$ cat src/rtl/alu_exec_ctrl_if.sv
// Request/response handshake bundle between the issue logic and the ALU
// sequencing stage.
interface alu_exec_ctrl_if;
    logic       req_valid;
    logic       req_ready;
    logic [7:0] req_a;
    logic [7:0] req_b;
    logic [1:0] req_alu_op;
    logic       req_sub;
    logic       req_shift_left;
    logic       req_set_flags;
    logic       resp_valid;
    logic       resp_ready;
    logic [7:0] result;
    logic       flag_negative;
    logic       flag_zero;

    modport master (
        output req_valid, req_a, req_b, req_alu_op,
        output req_sub, req_shift_left, req_set_flags,
        output resp_ready,
        input  req_ready, resp_valid, result,
        input  flag_negative, flag_zero
    );

    modport slave (
        input  req_valid, req_a, req_b, req_alu_op,
        input  req_sub, req_shift_left, req_set_flags,
        input  resp_ready,
        output req_ready, resp_valid, result,
        output flag_negative, flag_zero
    );
endinterface

$ cat src/rtl/alu_exec_ctrl.sv
// Sequencing stage in front of the 8-bit ALU: registers one request, holds
// ce for a settle window, latches result and N/Z flags, returns a response.
module alu_exec_ctrl #(
    parameter int unsigned SETTLE_CYCLES = 1
) (
    input  logic                 clk,
    input  logic                 rst,
    alu_exec_ctrl_if.slave       bus,
    output logic [7:0]           o_aluA,
    output logic [7:0]           o_aluB,
    output logic [1:0]           o_aluOp,
    output logic                 o_aluSub,
    output logic                 o_aluShiftLeft,
    output logic                 o_aluCe,
    input  logic [7:0]           i_aluY,
    input  logic                 i_aluNegative,
    input  logic                 i_aluZero
);

    localparam logic [1:0] IDLE = 2'd0;
    localparam logic [1:0] EXEC = 2'd1;
    localparam logic [1:0] RESP = 2'd2;

    localparam logic [3:0] CNT_INIT = 4'(SETTLE_CYCLES - 1);

    logic [1:0] state;
    logic [3:0] cnt;
    logic [7:0] a_q;
    logic [7:0] b_q;
    logic [1:0] op_q;
    logic       sub_q;
    logic       shl_q;
    logic       setf_q;
    logic [7:0] result_q;
    logic       flag_n_q;
    logic       flag_z_q;

    always_ff @(posedge clk or posedge rst) begin
        if (rst) begin
            state    <= IDLE;
            cnt      <= 4'd0;
            a_q      <= 8'd0;
            b_q      <= 8'd0;
            op_q     <= 2'd0;
            sub_q    <= 1'b0;
            shl_q    <= 1'b0;
            setf_q   <= 1'b0;
            result_q <= 8'd0;
            flag_n_q <= 1'b0;
            flag_z_q <= 1'b0;
        end else begin
            unique case (state)
                IDLE: begin
                    if (bus.req_valid) begin
                        a_q    <= bus.req_a;
                        b_q    <= bus.req_b;
                        op_q   <= bus.req_alu_op;
                        sub_q  <= bus.req_sub;
                        shl_q  <= bus.req_shift_left;
                        setf_q <= bus.req_set_flags;
                        cnt    <= CNT_INIT;
                        state  <= EXEC;
                    end
                end
                EXEC: begin
                    // ce is high for this whole state, so the bus is driven
                    if (cnt == 4'd0) begin
                        result_q <= i_aluY;
                        if (setf_q) begin
                            flag_n_q <= i_aluNegative;
                            flag_z_q <= i_aluZero;
                        end
                        state <= RESP;
                    end else begin
                        cnt <= cnt - 4'd1;
                    end
                end
                RESP: begin
                    if (bus.resp_ready) begin
                        state <= IDLE;
                    end
                end
                default: begin
                    state <= IDLE;
                end
            endcase
        end
    end

    assign bus.req_ready     = (state == IDLE);
    assign bus.resp_valid    = (state == RESP);
    assign bus.result        = result_q;
    assign bus.flag_negative = flag_n_q;
    assign bus.flag_zero     = flag_z_q;

    assign o_aluCe        = (state == EXEC);
    assign o_aluA         = a_q;
    assign o_aluB         = b_q;
    assign o_aluOp        = op_q;
    assign o_aluSub       = sub_q;
    assign o_aluShiftLeft = shl_q;

endmodule

$ cat src/flat_wrapper.sv
// flat-port wrapper written by rule: the top's interface ports become plain ports
module alu_exec_ctrl_flat 
#(
    parameter int unsigned SETTLE_CYCLES = 1
)
  (clk, rst, o_aluA, o_aluB, o_aluOp, o_aluSub, o_aluShiftLeft, o_aluCe, i_aluY, i_aluNegative, i_aluZero, bus_req_valid, bus_req_a, bus_req_b, bus_req_alu_op, bus_req_sub, bus_req_shift_left, bus_req_set_flags, bus_resp_ready, bus_req_ready, bus_resp_valid, bus_result, bus_flag_negative, bus_flag_zero);
  alu_exec_ctrl_if bus_i ();
  input  logic clk;
  input  logic rst;
  output logic [7:0] o_aluA;
  output logic [7:0] o_aluB;
  output logic [1:0] o_aluOp;
  output logic o_aluSub;
  output logic o_aluShiftLeft;
  output logic o_aluCe;
  input  logic [7:0] i_aluY;
  input  logic i_aluNegative;
  input  logic i_aluZero;
  input wire logic [$bits(bus_i.req_valid)-1:0] bus_req_valid;
  input wire logic [$bits(bus_i.req_a)-1:0] bus_req_a;
  input wire logic [$bits(bus_i.req_b)-1:0] bus_req_b;
  input wire logic [$bits(bus_i.req_alu_op)-1:0] bus_req_alu_op;
  input wire logic [$bits(bus_i.req_sub)-1:0] bus_req_sub;
  input wire logic [$bits(bus_i.req_shift_left)-1:0] bus_req_shift_left;
  input wire logic [$bits(bus_i.req_set_flags)-1:0] bus_req_set_flags;
  input wire logic [$bits(bus_i.resp_ready)-1:0] bus_resp_ready;
  output wire logic [$bits(bus_i.req_ready)-1:0] bus_req_ready;
  output wire logic [$bits(bus_i.resp_valid)-1:0] bus_resp_valid;
  output wire logic [$bits(bus_i.result)-1:0] bus_result;
  output wire logic [$bits(bus_i.flag_negative)-1:0] bus_flag_negative;
  output wire logic [$bits(bus_i.flag_zero)-1:0] bus_flag_zero;
  assign bus_i.req_valid = bus_req_valid;
  assign bus_i.req_a = bus_req_a;
  assign bus_i.req_b = bus_req_b;
  assign bus_i.req_alu_op = bus_req_alu_op;
  assign bus_i.req_sub = bus_req_sub;
  assign bus_i.req_shift_left = bus_req_shift_left;
  assign bus_i.req_set_flags = bus_req_set_flags;
  assign bus_i.resp_ready = bus_resp_ready;
  assign bus_req_ready = bus_i.req_ready;
  assign bus_resp_valid = bus_i.resp_valid;
  assign bus_result = bus_i.result;
  assign bus_flag_negative = bus_i.flag_negative;
  assign bus_flag_zero = bus_i.flag_zero;
  alu_exec_ctrl #(.SETTLE_CYCLES(SETTLE_CYCLES)) u_core (.clk(clk), .rst(rst), .bus(bus_i), .o_aluA(o_aluA), .o_aluB(o_aluB), .o_aluOp(o_aluOp), .o_aluSub(o_aluSub), .o_aluShiftLeft(o_aluShiftLeft), .o_aluCe(o_aluCe), .i_aluY(i_aluY), .i_aluNegative(i_aluNegative), .i_aluZero(i_aluZero));
endmodule
$ cat config.mk
export PLATFORM = ihp-sg13g2
export DESIGN_NAME = alu_exec_ctrl_flat
export DESIGN_NICKNAME = d
export VERILOG_FILES = /design/src/rtl/alu_exec_ctrl_if.sv /design/src/rtl/alu_exec_ctrl.sv /design/src/flat_wrapper.sv
export SDC_FILE = /design/constraint.sdc
export NUM_CORES = 1
export LEC_CHECK = 0
export BUFFER_PORTS_ARGS = -buffer_cell sg13g2_buf_1
export CAP_MARGIN = 20
export CORE_MARGIN = 35
export CORE_UTILIZATION = 49
export CTS_BUF_LIST = sg13g2_buf_4 sg13g2_buf_8
export DETAILED_ROUTE_END_ITERATION = 16
export GPL_ROUTABILITY_DRIVEN = 0
export PLACE_DENSITY = 0.82
export SYNTH_ARGS = -nofsm -noshare
export SYNTH_HDL_FRONTEND = slang
export SYNTH_SLANG_ARGS = --single-unit
$ cat constraint.sdc
create_clock -name clk -period 1.35 [get_ports clk]
set_input_delay 0.27 -clock clk [delete_from_list [all_inputs] [get_ports clk]]
set_output_delay 0.27 -clock clk [all_outputs]
set_load 0.02 [all_outputs]
---- After elaboration in Yosys (flattened, before gate mapping) ----
Index checks and enable logic that the tools add are counted.
word-level totals
  bits in registers ....................... 37
  bits in latches ......................... 0
  RAM bits ................................ 0
  bits in read-only memories .............. 0
  input port bits ......................... 35
  output and inout port bits .............. 33
  word-level logic and storage cells ...... 33
  memories ................................ 0
operators by class
  add/sub/neg operators ................... 1
  $mul .................................... 0
  divide/modulo/power cells ............... 0
  $lt $le $gt $ge ......................... 0
  equal/unequal tests ..................... 6
  shifts and indexed selects .............. 0
  muxes and demuxes ....................... 7
  bitwise gates (word level) .............. 0
  reduce and logical (&&, ||, !) cells .... 8
operators by type and width
  kind                   number
  $reduce_and A3 Y1      3
  $mux W4                2
  $pmux W4 S2            1
  $mux W2                3
  $ne A2 B2 Y1 const B   3
  $pmux W2 S3            1
  $logic_not A4 Y1       1
  $reduce_and A2 Y1      2
  $sub A4 B1 Y4 const B  1
  $eq A2 B1 Y1 const B   1
  $eq A2 B2 Y1 const B   1
  $logic_not A2 Y1       1
  $ne A2 B1 Y1 const B   1
  $reduce_bool A2 Y1     1

---- Depth between registers and ports, before layout ----
Gate-level depths: netlist (run 1).
  depth in word-level cells ............... 3
  depth in mapped cells ................... 4
  mapped depth without buffers ............ 3

---- Worst setup path after synthesis (run 1) ----
OpenSTA, ideal clock, no wires.
  kind .................................... register to register
  start ................................... register u_core.state[0]
  end ..................................... register u_core.flag_n_q, in the netlist u_core.bus.flag_negative
  setup time .............................. 0.119 ns
  arrival ................................. 0.807 ns
  data required time ...................... 1.231 ns
  setup slack ............................. 0.424 ns
  stages on the path, launching flop included .. 4
  buffers on the path ..................... 0
  clock period less this slack ............ 0.926 ns
  cell sequence ........................... dfrbpq_1 > nor2b_2 > nand4_1 > mux2_1
between the ends
  word-level cells in the longest chain between the ends .. 2
ends and longest elaborated chain
  what                                line                 source
  start, declared                     alu_exec_ctrl.sv:26  logic [1:0] state;
  start signal, assigned              alu_exec_ctrl.sv:40  state <= IDLE;
  start signal, assigned              alu_exec_ctrl.sv:62  state <= EXEC;
  start signal, assigned              alu_exec_ctrl.sv:73  state <= RESP;
  $eq A2 B1 Y1                        --
  named net o_aluCe                   flat_wrapper.sv:15   output logic o_aluCe;
  $reduce_and A3 Y1 (no source line)  --
  end signal, assigned                alu_exec_ctrl.sv:70  flag_n_q <= i_aluNegative;
  end, declared                       alu_exec_ctrl.sv:35  logic flag_n_q;
The timed path passes the listed nets, and every way through them passes these cells.
A chain may end at the register's enable or synchronous reset.

---- Final worst setup path (run 1) ----
  start ................................... register u_core.state[0]
  end ..................................... register u_core.result_q[3], in the netlist u_core.bus.result[3]
between the ends
  word-level cells in the longest chain between the ends .. 2
ends and longest elaborated chain
  what                                line                 source
  $eq A2 B1 Y1                        alu_exec_ctrl.sv:52  unique case (state)
  $reduce_and A2 Y1 (no source line)  --
  end signal, assigned                alu_exec_ctrl.sv:68  result_q <= i_aluY;
  end, declared                       alu_exec_ctrl.sv:34  logic [7:0] result_q;
No other way between the ends.

==> flow_metrics.py, run 1 <==
metrics = {
    "global_routing": {
        "number_of_antenna_violations_at_the_first_check_in_global_routing": 0,
        "grt_pass1_vias": 1138,
        "globalRoute.totalOverflow": 0,
        "grt_start_max_net_pins": 9,
        "grtUsageTotal_pct": 4.252,
        "grt_first_pass_wirelength_um": 9460,
    },
    "timing": {
        "timing.final.max_slew_violations": 0,
        "period_share_pct": 83.24,
        "finClkSkew_ns": 0.004006,
        "rsz0062_at_grt": "false",
        "max_slew_margin_pct": 91.21,
        "maxClockFrequency_mhz": 889.9,
        "finalSetupViolations": 0,
        "final.setup.tns_ns": 0,
        "drv_fanout": 0,
        "period_minus_slack_ns": 1.124,
        "timing_hold_violations_final": 0,
        "worst_pin_slew_ns": 0.2204,
        "final.hold.worst_slack_ns": 0.2003,
    },
    "power_and_ir_drop": {
        "static_leak_nw": 124.6,
        "combPwrFrac_pct": 29.0,
        "power_switching_share_pct": 26.54,
        "share_of_power_burned_in_registers_pct": 58.5,
        "totalPowerFinal_mw": 3.936,
        "total_power_density_per_cell_area_mw_per_mm2": 1170,
        "power_frac_clock_pct": 12.5,
        "p_int_mw": 2.892,
        "net-switching-power_mw": 1.045,
        "irDropWorstVdd_v": 0.006469,
    },
    "clocking": {
        "cts_sinks": 37,
        "cts_tree": "built",
        "clock_tree.buffer_depth": 2,
        "cts.htree.levels": 3,
        "clock_latency_ns": 0.21,
        "post_cts_repair_setup_buffers": 0,
        "numCtsBuffers": 9,
        "cts-hold-fix-buffers": 0,
        "cts_root_buf": "buf_4",
        "clk_pin_slew_worst_paths_ns": 0.04,
        "cts_resized": 0,
    },
    "die": {
        "io_pins": 68,
        "floorplan.initialDensity_pct": 53.86,
        "design.core.area_mm2": 0.005030,
        "std_cell_rows": 18,
        "die-height_um": 144.4,
        "chipWidth_um": 144.4,
        "tap-cell-count": 0,
        "design.die.area_mm2": 0.02084,
    },
    "route": {
        "wire_per_inst_um": 34.62,
        "drt_pre_antenna_iters": 4,
        "post-route-drc-count": 0,
        "total_wirelength_um": 6544,
        "route.detailed.vias_per_inst": 5.593,
        "drt_first_iter_violations": 50,
        "routed-via-count": 1057,
        "detail-route-antenna-nets": 0,
    },
    "finish": {
        "insertedDiodeCount": 0,
        "design.final.nets": 223,
        "layout.filler_cells": 240,
        "flow.area_growth_from_synthesis_pct": 24.25,
        "layout.cells.non_filler": 189,
        "post_route_cells_drive_above_1_share_pct": 6.349,
    },
    "setup_path": {
        "worst-endpoint-required_ns": 1.44,
        "start_kind": "flop",
        "criticalPathCategory": "reg -> reg",
        "crit-reg2reg-launch": "u_core.state[0]$_DFFE_PP0P_",
        "r2r_end": "u_core.bus.result[3]$_DFFE_PP0P_",
        "timing.reg2reg.setup_slack_ns": 0.23,
        "timing.reg2reg.worst_path_depth": 4,
        "worst_setup_path_end_kind": "flop",
        "critPathMaxFanout": 8,
        "critPathArrivalTime_ns": 1.21,
    },
    "job": {
        "max_cap_viol_count": 0,
    },
    "synthesis": {
        "syn-cell-area_mm2": 0.002709,
        "synth.ff_latch_count": 37,
        "synth.avg_cell_area_um2": 26.05,
        "syn-instance-count": 104,
        "post_synth_num_cell_types": 15,
        "yosysWarningCount": 1,
        "synth.net_count": 139,
        "seq_area_frac_synth_pct": 66.91,
    },
    "worst_hold_path": {
        "whs_endpoint": "u_core.state[1]$_DFFE_PP0P_",
        "min_from": "bus_resp_ready",
        "timing.hold.worst.class": "in -> reg",
        "hold_path_depth": 2,
    },
    "place": {
        "portBuffers": 67,
        "number_of_cells_in_the_design_after_placement": 177,
        "post-dp-hpwl_um": 5602,
    },
    "status": {
        "status": "completed",
    },
}
==> synth_stat cells, drive strengths merged <==
| cell type | instances | area, um2 |
|---|---|---|
| dfrbpq | 37 | 1813 |
| mux2 | 32 | 580.6 |
| o21ai | 7 | 63.50 |
| nand3 | 6 | 54.43 |
| inv | 5 | 27.22 |
| nor2 | 4 | 29.03 |
| buf | 3 | 43.55 |
| nand2 | 2 | 18.14 |
| nand4 | 2 | 21.77 |
| or2 | 2 | 18.14 |
| a21oi | 1 | 9.072 |
| nand2b | 1 | 9.072 |
| nor2b | 1 | 12.70 |
| nor3 | 1 | 9.072 |
==> layout make-up <==
cell class	count	area, um2	share of cell area [%]
clock buffers	9	130.6	3.881
clock inverters	3	16.33	0.4852
inverters	5	27.22	0.8086
multi-input cells	59	825.6	24.53
flip-flops and latches	37	1813	53.85
repair buffers	76	553.4	16.44
==> routing by layer <==
layer / track usage [%] / up-vias / wire [um] / part of all wire [%]
Metal4: 0 / 0 / 76 / 1.2
Metal2: 12.00 / 481 / 4139 / 63
Metal1: - / 563 / - / -
Metal3: 5.691 / 13 / 2328 / 36
Metal5: 0 / - / 0 / 0
==> per-stage QoR <==
stage	setup WS (ns)	cell area [um2]	utilization, %
final	0.2263	3366	66.92
after detailed placement	0.2293	3219	64.00
after floorplan	0.2291	2709	-
after CTS	0.2220	3366	66.92
after global routing	0.1349	3366	66.92
after global placement	0.3116	3219	64.00
==> worst max path at each step <==
stage / start / end / slack (ns) / cells past startpoint
6_report: u_core.state[0]$_DFFE_PP0P_ / u_core.bus.result[3]$_DFFE_PP0P_ / 0.23 / 4
4_1_cts: u_core.state[0]$_DFFE_PP0P_ / u_core.bus.result[3]$_DFFE_PP0P_ / 0.22 / 4
5_1_grt: u_core.state[0]$_DFFE_PP0P_ / u_core.bus.result[6]$_DFFE_PP0P_ / 0.13 / 4
3_3_place_gp: u_core.state[0]$_DFFE_PP0P_ / u_core.bus.result[6]$_DFFE_PP0P_ / 0.31 / 4
2_1_floorplan: rst / u_core.bus.flag_negative$_DFFE_PP0P_ / 0.23 / 1
3_5_place_dp: u_core.state[0]$_DFFE_PP0P_ / u_core.bus.result[6]$_DFFE_PP0P_ / 0.23 / 4
==> power by group through the flow <==
stage | Clock (mW) | Sequential (mW) | Combinational [mW]
after floorplan | 0 | 2.55 | 0.493
after global placement | 0 | 2.31 | 1.15
after detailed placement | 0 | 2.32 | 1.17
after CTS | 0.508 | 2.31 | 1.18
after global routing | 0.544 | 2.34 | 1.24
final | 0.493 | 2.30 | 1.14
==> state kept, by name (all words and copies together), names as in the netlist <==
register                  count
u_core.cnt                    4
u_core.o_aluOp                2
u_core.bus.flag_negative      1
u_core.setf_q                 1
u_core.o_aluShiftLeft         1
u_core.bus.result             8
u_core.bus.flag_zero          1
u_core.o_aluB                 8
u_core.state                  2
u_core.o_aluA                 8
u_core.o_aluSub               1
==> cells in the final DEF, fill, tap and decap left out <==
| master | count |
|---|---|
| buf_1 | 75 |
| dfrbpq_1 | 37 |
| mux2_1 | 32 |
| buf_4 | 9 |
| inv_1 | 8 |
| o21ai_1 | 7 |
| nand3_1 | 6 |
| nor2_1 | 4 |
| nand4_1 | 2 |
| or2_1 | 2 |
| nand2_2 | 1 |
| nor2b_2 | 1 |
| nand2b_1 | 1 |
| nor3_1 | 1 |
| a21oi_1 | 1 |
| nand2_1 | 1 |
| buf_2 | 1 |
==> worst max-delay path, stage by stage (launching register included) <==
cell and delay, ns:
dfrbpq_1 0.25, nor2b_2 0.21, nand3_1 0.16, buf_1 0.21, mux2_1 0.18
==> kinds of logic (layout without fill, tap and decap cells) <==
logic type      after synthesis  after routing  synth area share, %
flops                        37             37                66.91
mux                          32             32                21.43
simple gates                 19             19                6.363
compound gates                8              8                2.679
buf+inv                       8             93                2.612
(Power assumes the default switching activity.)
==> run 2: changes to the inputs <==
CORE_UTILIZATION = 45   (was 49)
PLACE_DENSITY = 0.79   (was 0.82)
clock period = 1 ns   (was 1.35 ns; I/O delays follow)
==> run 2 against run 1 <==
Net effect: combinational power increased by 46%; global-route usage down 0.095 points; clock power is 34% higher; fmax increased by 17%; via count is 5.2% higher; design area rose by 3.8%; largest power group unchanged; routed wire length is 4.5% higher; sequential cell count is the same; clock skew increased by 0.0027 ns; critical endpoint is now u_core.bus.flag_negative$_DFFE_PP0P_; critical path depth is 1 higher; non-clock buffer count increased by 7; largest cell class unchanged.
==> flow_metrics.py, run 2 (same netlist as run 1, synthesis figures left out) <==
metrics = {
    "die": {
        "design.die.area_mm2": 0.02178,
        "design.core.area_mm2": 0.005550,
        "io_pins": 68,
        "std_cell_rows": 19,
        "die-height_um": 147.6,
        "chipWidth_um": 147.6,
        "tap-cell-count": 0,
        "floorplan.initialDensity_pct": 48.81,
    },
    "finish": {
        "post_route_cells_drive_above_1_share_pct": 13.78,
        "insertedDiodeCount": 0,
        "layout_commonest_cell": "buf_1",
        "final_cell_mix": "buf_1, dfrbpq_1, mux2_1, buf_4, o21ai_1",
        "flow.area_growth_from_synthesis_pct": 29.00,
        "design.final.nets": 230,
        "final_core_util_pct": 62.96,
    },
    "power_and_ir_drop": {
        "static_leak_nw": 154.1,
        "p_int_mw": 4.022,
        "power_frac_clock_pct": 12.2,
        "total_power_density_per_cell_area_mw_per_mm2": 1559,
        "power_switching_share_pct": 26.17,
        "share_of_power_burned_in_registers_pct": 57.2,
        "net-switching-power_mw": 1.426,
        "combPwrFrac_pct": 30.6,
        "totalPowerFinal_mw": 5.448,
        "irDropWorstVdd_v": 0.01259,
    },
    "route": {
        "wl_metal3_um": 3034,
        "detail-route-antenna-nets": 0,
        "top_sig_layer": "Metal4",
        "post-route-drc-count": 0,
        "drt_pre_antenna_iters": 4,
        "routed-via-count": 1112,
        "metal4RoutedLength_um": 180,
        "total_wirelength_um": 6836,
        "wire_per_inst_um": 34.88,
        "drt_first_iter_violations": 36,
        "route.detailed.vias_per_inst": 5.673,
        "wire_length_on_metal2_um": 3621,
    },
    "timing": {
        "period_minus_slack_ns": 0.9608,
        "finalSetupViolations": 0,
        "timing.final.max_slew_violations": 0,
        "worst_pin_slew_ns": 0.2255,
        "final.setup.tns_ns": 0,
        "final.setup.worst_slack_ns": 0.03924,
        "final.hold.worst_slack_ns": 0.1373,
        "timing_hold_violations_final": 0,
        "finClkSkew_ns": 0.006738,
        "period_share_pct": 96.08,
        "drv_fanout": 0,
        "max_slew_margin_pct": 91.01,
        "maxClockFrequency_mhz": 1041,
    },
    "place": {
        "post_placement_setup_slack_ns": 0.005094,
        "post-dp-hpwl_um": 5705,
        "portBuffers": 67,
    },
    "global_routing": {
        "grtUsageTotal_pct": 4.157,
        "grt_first_pass_wirelength_um": 9345,
        "number_of_antenna_violations_at_the_first_check_in_global_routing": 0,
        "globalRoute.totalOverflow": 0,
        "grt_pass1_vias": 1194,
        "grt_start_max_net_pins": 9,
    },
    "setup_path": {
        "critPathCapture": "u_core.bus.flag_negative$_DFFE_PP0P_",
        "critPathArrivalTime_ns": 1.07,
        "timing.reg2reg.worst_path_depth": 5,
        "start_kind": "flop",
        "r2r_end": "u_core.bus.flag_negative$_DFFE_PP0P_",
        "crit-reg2reg-launch": "u_core.state[0]$_DFFE_PP0P_",
        "critPathMaxFanout": 5,
        "worst_setup_path_end_kind": "flop",
        "criticalPathCategory": "reg -> reg",
        "worstSetupStartpoint": "u_core.state[0]$_DFFE_PP0P_",
        "worst-endpoint-required_ns": 1.10,
        "timing.reg2reg.setup_slack_ns": 0.04,
    },
    "clocking": {
        "cts.htree.levels": 3,
        "cts_root_buf": "buf_4",
        "cts_tree": "built",
        "numCtsBuffers": 9,
        "cts-hold-fix-buffers": 0,
        "cts_sinks": 37,
        "clock_tree.buffer_depth": 2,
        "clk_pin_slew_worst_paths_ns": 0.04,
        "clock_latency_ns": 0.22,
    },
    "job": {
        "max_cap_viol_count": 0,
    },
    "status": {
        "status": "completed",
    },
    "worst_hold_path": {
        "timing.hold.worst.class": "in -> reg",
    },
}
==> run 2: area by class of cell <==
type,instances,area [um2]
clock inverter,3,16.33
multi-input combinational,59,834.6
sequential,37,1816
clock buffer,9,130.6
fill,262,2056
timing repair buffer,83,665.9
inverter,5,30.84
==> run 2: critical path: stages (launching register included) <==
cell      delay [ns]
dfrbpq_2        0.21
nor2b_2         0.16
buf_1           0.12
nand4_1         0.11
buf_2           0.12
mux2_1          0.13
==> run 2: worst min-delay path by stage <==
| stage | slack [ns] | end | depth (start not counted) | startpoint |
|---|---|---|---|---|
| 4_1_cts | 0.13 | u_core.state[1]$_DFFE_PP0P_ | 2 | bus_resp_ready |
| 2_1_floorplan | 0.26 | u_core.cnt[3]$_DFFE_PP0P_ | 2 | u_core.cnt[3]$_DFFE_PP0P_ |
| 5_1_grt | 0.13 | u_core.state[1]$_DFFE_PP0P_ | 2 | bus_resp_ready |
| 3_5_place_dp | 0.29 | u_core.cnt[3]$_DFFE_PP0P_ | 2 | u_core.cnt[3]$_DFFE_PP0P_ |
| 6_report | 0.14 | u_core.state[1]$_DFFE_PP0P_ | 2 | bus_resp_ready |
| 3_3_place_gp | 0.28 | u_core.cnt[3]$_DFFE_PP0P_ | 2 | u_core.cnt[3]$_DFFE_PP0P_ |
==> run 2: power by group through the flow <==
stage | sequential (mW) | combinational (mW) | clock, mW
final | 3.12 | 1.67 | 0.663
after global routing | 3.17 | 1.82 | 0.721
after CTS | 3.12 | 1.65 | 0.674
after detailed placement | 3.13 | 1.63 | 0
after global placement | 3.11 | 1.58 | 0
after floorplan | 3.44 | 0.666 | 0
==> run 2: per-layer routing <==
| layer | vias to the layer above | track usage [%] |
|---|---|---|
| Metal1 | 579 | - |
| Metal2 | 504 | 10.17 |
| Metal4 | 0 | 0.1621 |
| Metal3 | 29 | 6.667 |
| Metal5 | - | 0 |
==> run 2: stage by stage <==
| stage | std cells | cell area (um2) |
|---|---|---|
| after floorplan | 104 | 2711 |
| after global placement | 179 | 3253 |
| after detailed placement | 179 | 3253 |
| after CTS | 194 | 3427 |
| after global routing | 196 | 3495 |
| final | 196 | 3495 |
==> run 2: repair_timing <==
| item | 4_1_cts | 5_1_grt |
|---|---|---|
| gates resized for setup | 3 | 9 |
| endpoints found under the hold margin | 0 | 0 |
| cloned | 0 | 0 |
| pin swaps | 0 | 1 |
| setup buffers | 3 | 2 |
| endpoints found under the setup margin | 4 | 11 |
==> run 3: changes to the inputs <==
CORE_MARGIN = 22   (was 35)
CTS_CLUSTER_SIZE = 5   (was unset)
==> run 3 against run 2 <==
Net effect: first-iteration DRC count increased by 94%; highest routed layer is now Metal5; total power fell by 2.3%; largest power group unchanged; via count decreased by 0.63%.
==> flow_metrics.py, run 3 (same netlist as run 1, synthesis figures left out) <==
metrics = {
    "power_and_ir_drop": {
        "total_power_density_per_cell_area_mw_per_mm2": 1548,
        "totalPowerFinal_mw": 5.321,
        "p_int_mw": 3.960,
        "static_leak_nw": 172.7,
        "power_switching_share_pct": 25.58,
        "combPwrFrac_pct": 29.5,
        "net-switching-power_mw": 1.361,
        "share_of_power_burned_in_registers_pct": 58.0,
        "irDropWorstVdd_v": 0.006016,
        "power_frac_clock_pct": 12.4,
    },
    "clocking": {
        "cts_root_buf": "buf_4",
        "cts-hold-fix-buffers": 0,
        "post_cts_repair_setup_buffers": 0,
        "clock_tree.buffer_depth": 2,
        "clock_latency_ns": 0.21,
        "cts_tree": "built",
        "clk_pin_slew_worst_paths_ns": 0.04,
        "cts.htree.levels": 3,
        "cts_sinks": 37,
        "numCtsBuffers": 9,
    },
    "setup_path": {
        "worstSetupStartpoint": "u_core.state[0]$_DFFE_PP0P_",
        "start_kind": "flop",
        "critPathArrivalTime_ns": 0.76,
        "critPathMaxFanout": 5,
        "criticalPathCategory": "reg -> out",
        "timing.reg2reg.setup_slack_ns": 0.06,
        "crit-reg2reg-launch": "u_core.state[1]$_DFFE_PP0P_",
        "worst_setup_path_end_kind": "primary output",
        "timing.reg2reg.worst_path_depth": 4,
        "worst-endpoint-required_ns": 0.80,
    },
    "worst_hold_path": {
        "min_from": "bus_resp_ready",
        "hold_path_depth": 2,
        "timing.hold.worst.class": "in -> reg",
    },
    "global_routing": {
        "number_of_antenna_violations_at_the_first_check_in_global_routing": 0,
        "globalRoute.totalOverflow": 0,
        "grt_start_max_net_pins": 9,
        "grt_first_pass_wirelength_um": 8539,
        "grtUsageTotal_pct": 5.604,
        "grt_pass1_vias": 1162,
    },
    "place": {
        "post-dp-hpwl_um": 4743,
        "portBuffers": 67,
    },
    "die": {
        "floorplan.initialDensity_pct": 46.37,
        "std_cell_rows": 20,
        "design.die.area_mm2": 0.01478,
        "io_pins": 68,
        "chipWidth_um": 121.6,
        "die-height_um": 121.6,
        "tap-cell-count": 0,
        "design.core.area_mm2": 0.005842,
    },
    "route": {
        "drt_first_iter_violations": 70,
        "post-route-drc-count": 0,
        "route.detailed.vias_per_inst": 5.696,
        "routed-via-count": 1105,
        "detail-route-antenna-nets": 0,
        "drt_pre_antenna_iters": 4,
        "total_wirelength_um": 5700,
        "wire_per_inst_um": 29.38,
    },
    "timing": {
        "finalSetupViolations": 0,
        "max_slew_margin_pct": 91.16,
        "final.hold.worst_slack_ns": 0.1320,
        "drv_fanout": 0,
        "period_share_pct": 96.40,
        "timing.final.max_slew_violations": 0,
        "worst_pin_slew_ns": 0.2215,
        "finClkSkew_ns": 0.003569,
        "rsz0062_at_grt": "true",
        "timing_hold_violations_final": 0,
        "maxClockFrequency_mhz": 1037,
        "period_minus_slack_ns": 0.9640,
    },
    "finish": {
        "layout_commonest_cell": "buf_1",
        "flow.area_growth_from_synthesis_pct": 26.86,
        "post_route_cells_drive_above_1_share_pct": 10.82,
        "final_cell_mix": "buf_1, dfrbpq_1, mux2_1, buf_4",
        "design.final.nets": 228,
        "layout.filler_cells": 300,
        "final_core_util_pct": 58.82,
        "insertedDiodeCount": 0,
    },
    "status": {
        "status": "completed",
    },
    "job": {
        "max_cap_viol_count": 0,
    },
}
==> run 3: cell types whose count changed in the layout (fill, tap and decap cells not counted) <==
| cell | delta |
|---|---|
| dfrbpq_1 | +2 |
| inv_2 | -1 |
| inv_1 | +1 |
| buf_8 | -1 |
| nor2_2 | -1 |
| nor2_1 | +1 |
| buf_2 | +2 |
| buf_4 | -3 |
| dfrbpq_2 | -2 |
==> run 3: layout make-up <==
cell class / instances / area, um2 / share of cell area, %
inverter: 5 / 29.03 / 0.8448
clock inverter: 3 / 16.33 / 0.4752
sequential: 37 / 1813 / 52.75
clock buffer: 9 / 130.6 / 3.801
timing repair buffer: 81 / 616.9 / 17.95
multi-input combinational: 59 / 831.0 / 24.18
==> run 3: worst paths after layout <==
check                                                to
setup / recovery                         bus_resp_valid
hold / removal              u_core.state[1]$_DFFE_PP0P_
setup reg to reg           u_core.o_aluA[2]$_DFFE_PP0P_
hold reg to reg               u_core.cnt[3]$_DFFE_PP0P_
max in group asynchronous     u_core.cnt[0]$_DFFE_PP0P_
min in group asynchronous  u_core.o_aluA[4]$_DFFE_PP0P_
==> run 3: power groups by stage <==
| stage | Combinational (mW) | Sequential (mW) | Clock (mW) |
|---|---|---|---|
| 2_1_floorplan | 0.666 | 3.44 | 0 |
| 3_3_place_gp | 1.53 | 3.10 | 0 |
| 3_5_place_dp | 1.55 | 3.12 | 0 |
| 4_1_cts | 1.57 | 3.10 | 0.678 |
| 5_1_grt | 1.69 | 3.14 | 0.731 |
| 6_report | 1.57 | 3.09 | 0.662 |
==> run 3: routing by layer <==
layer / GRT usage [%] / wire (um) / vias up
Metal1: - / - / 577
Metal2: 16.86 / 3617 / 501
Metal3: 6.903 / 1913 / 25
Metal4: 0 / 161 / 2
Metal5: 0 / 8 / -
==> run 3: worst max-delay path, cell delays in order, from the launching register on <==
cell and delay, ns:
dfrbpq_1 0.19, buf_2 0.10, nand2b_2 0.12, inv_1 0.04, buf_2 0.10
==> run 3: repair_timing <==
item	in CTS	in global routing
cloned	0	0
resized for setup	4	3
setup endpoints to repair	2	2
==> run 3: metrics by stage <==
step / area (um2) / setup TNS, ns / setup WS (ns) / instances
floorplan: 2711 / 0 / 0.07442 / 104
global placement: 3260 / 0 / 0.1178 / 182
detailed placement: 3260 / 0 / 0.08193 / 182
CTS: 3415 / 0 / 0.01555 / 194
global route: 3436 / -0.02308 / -0.02308 / 194
finish: 3436 / 0 / 0.03600 / 194
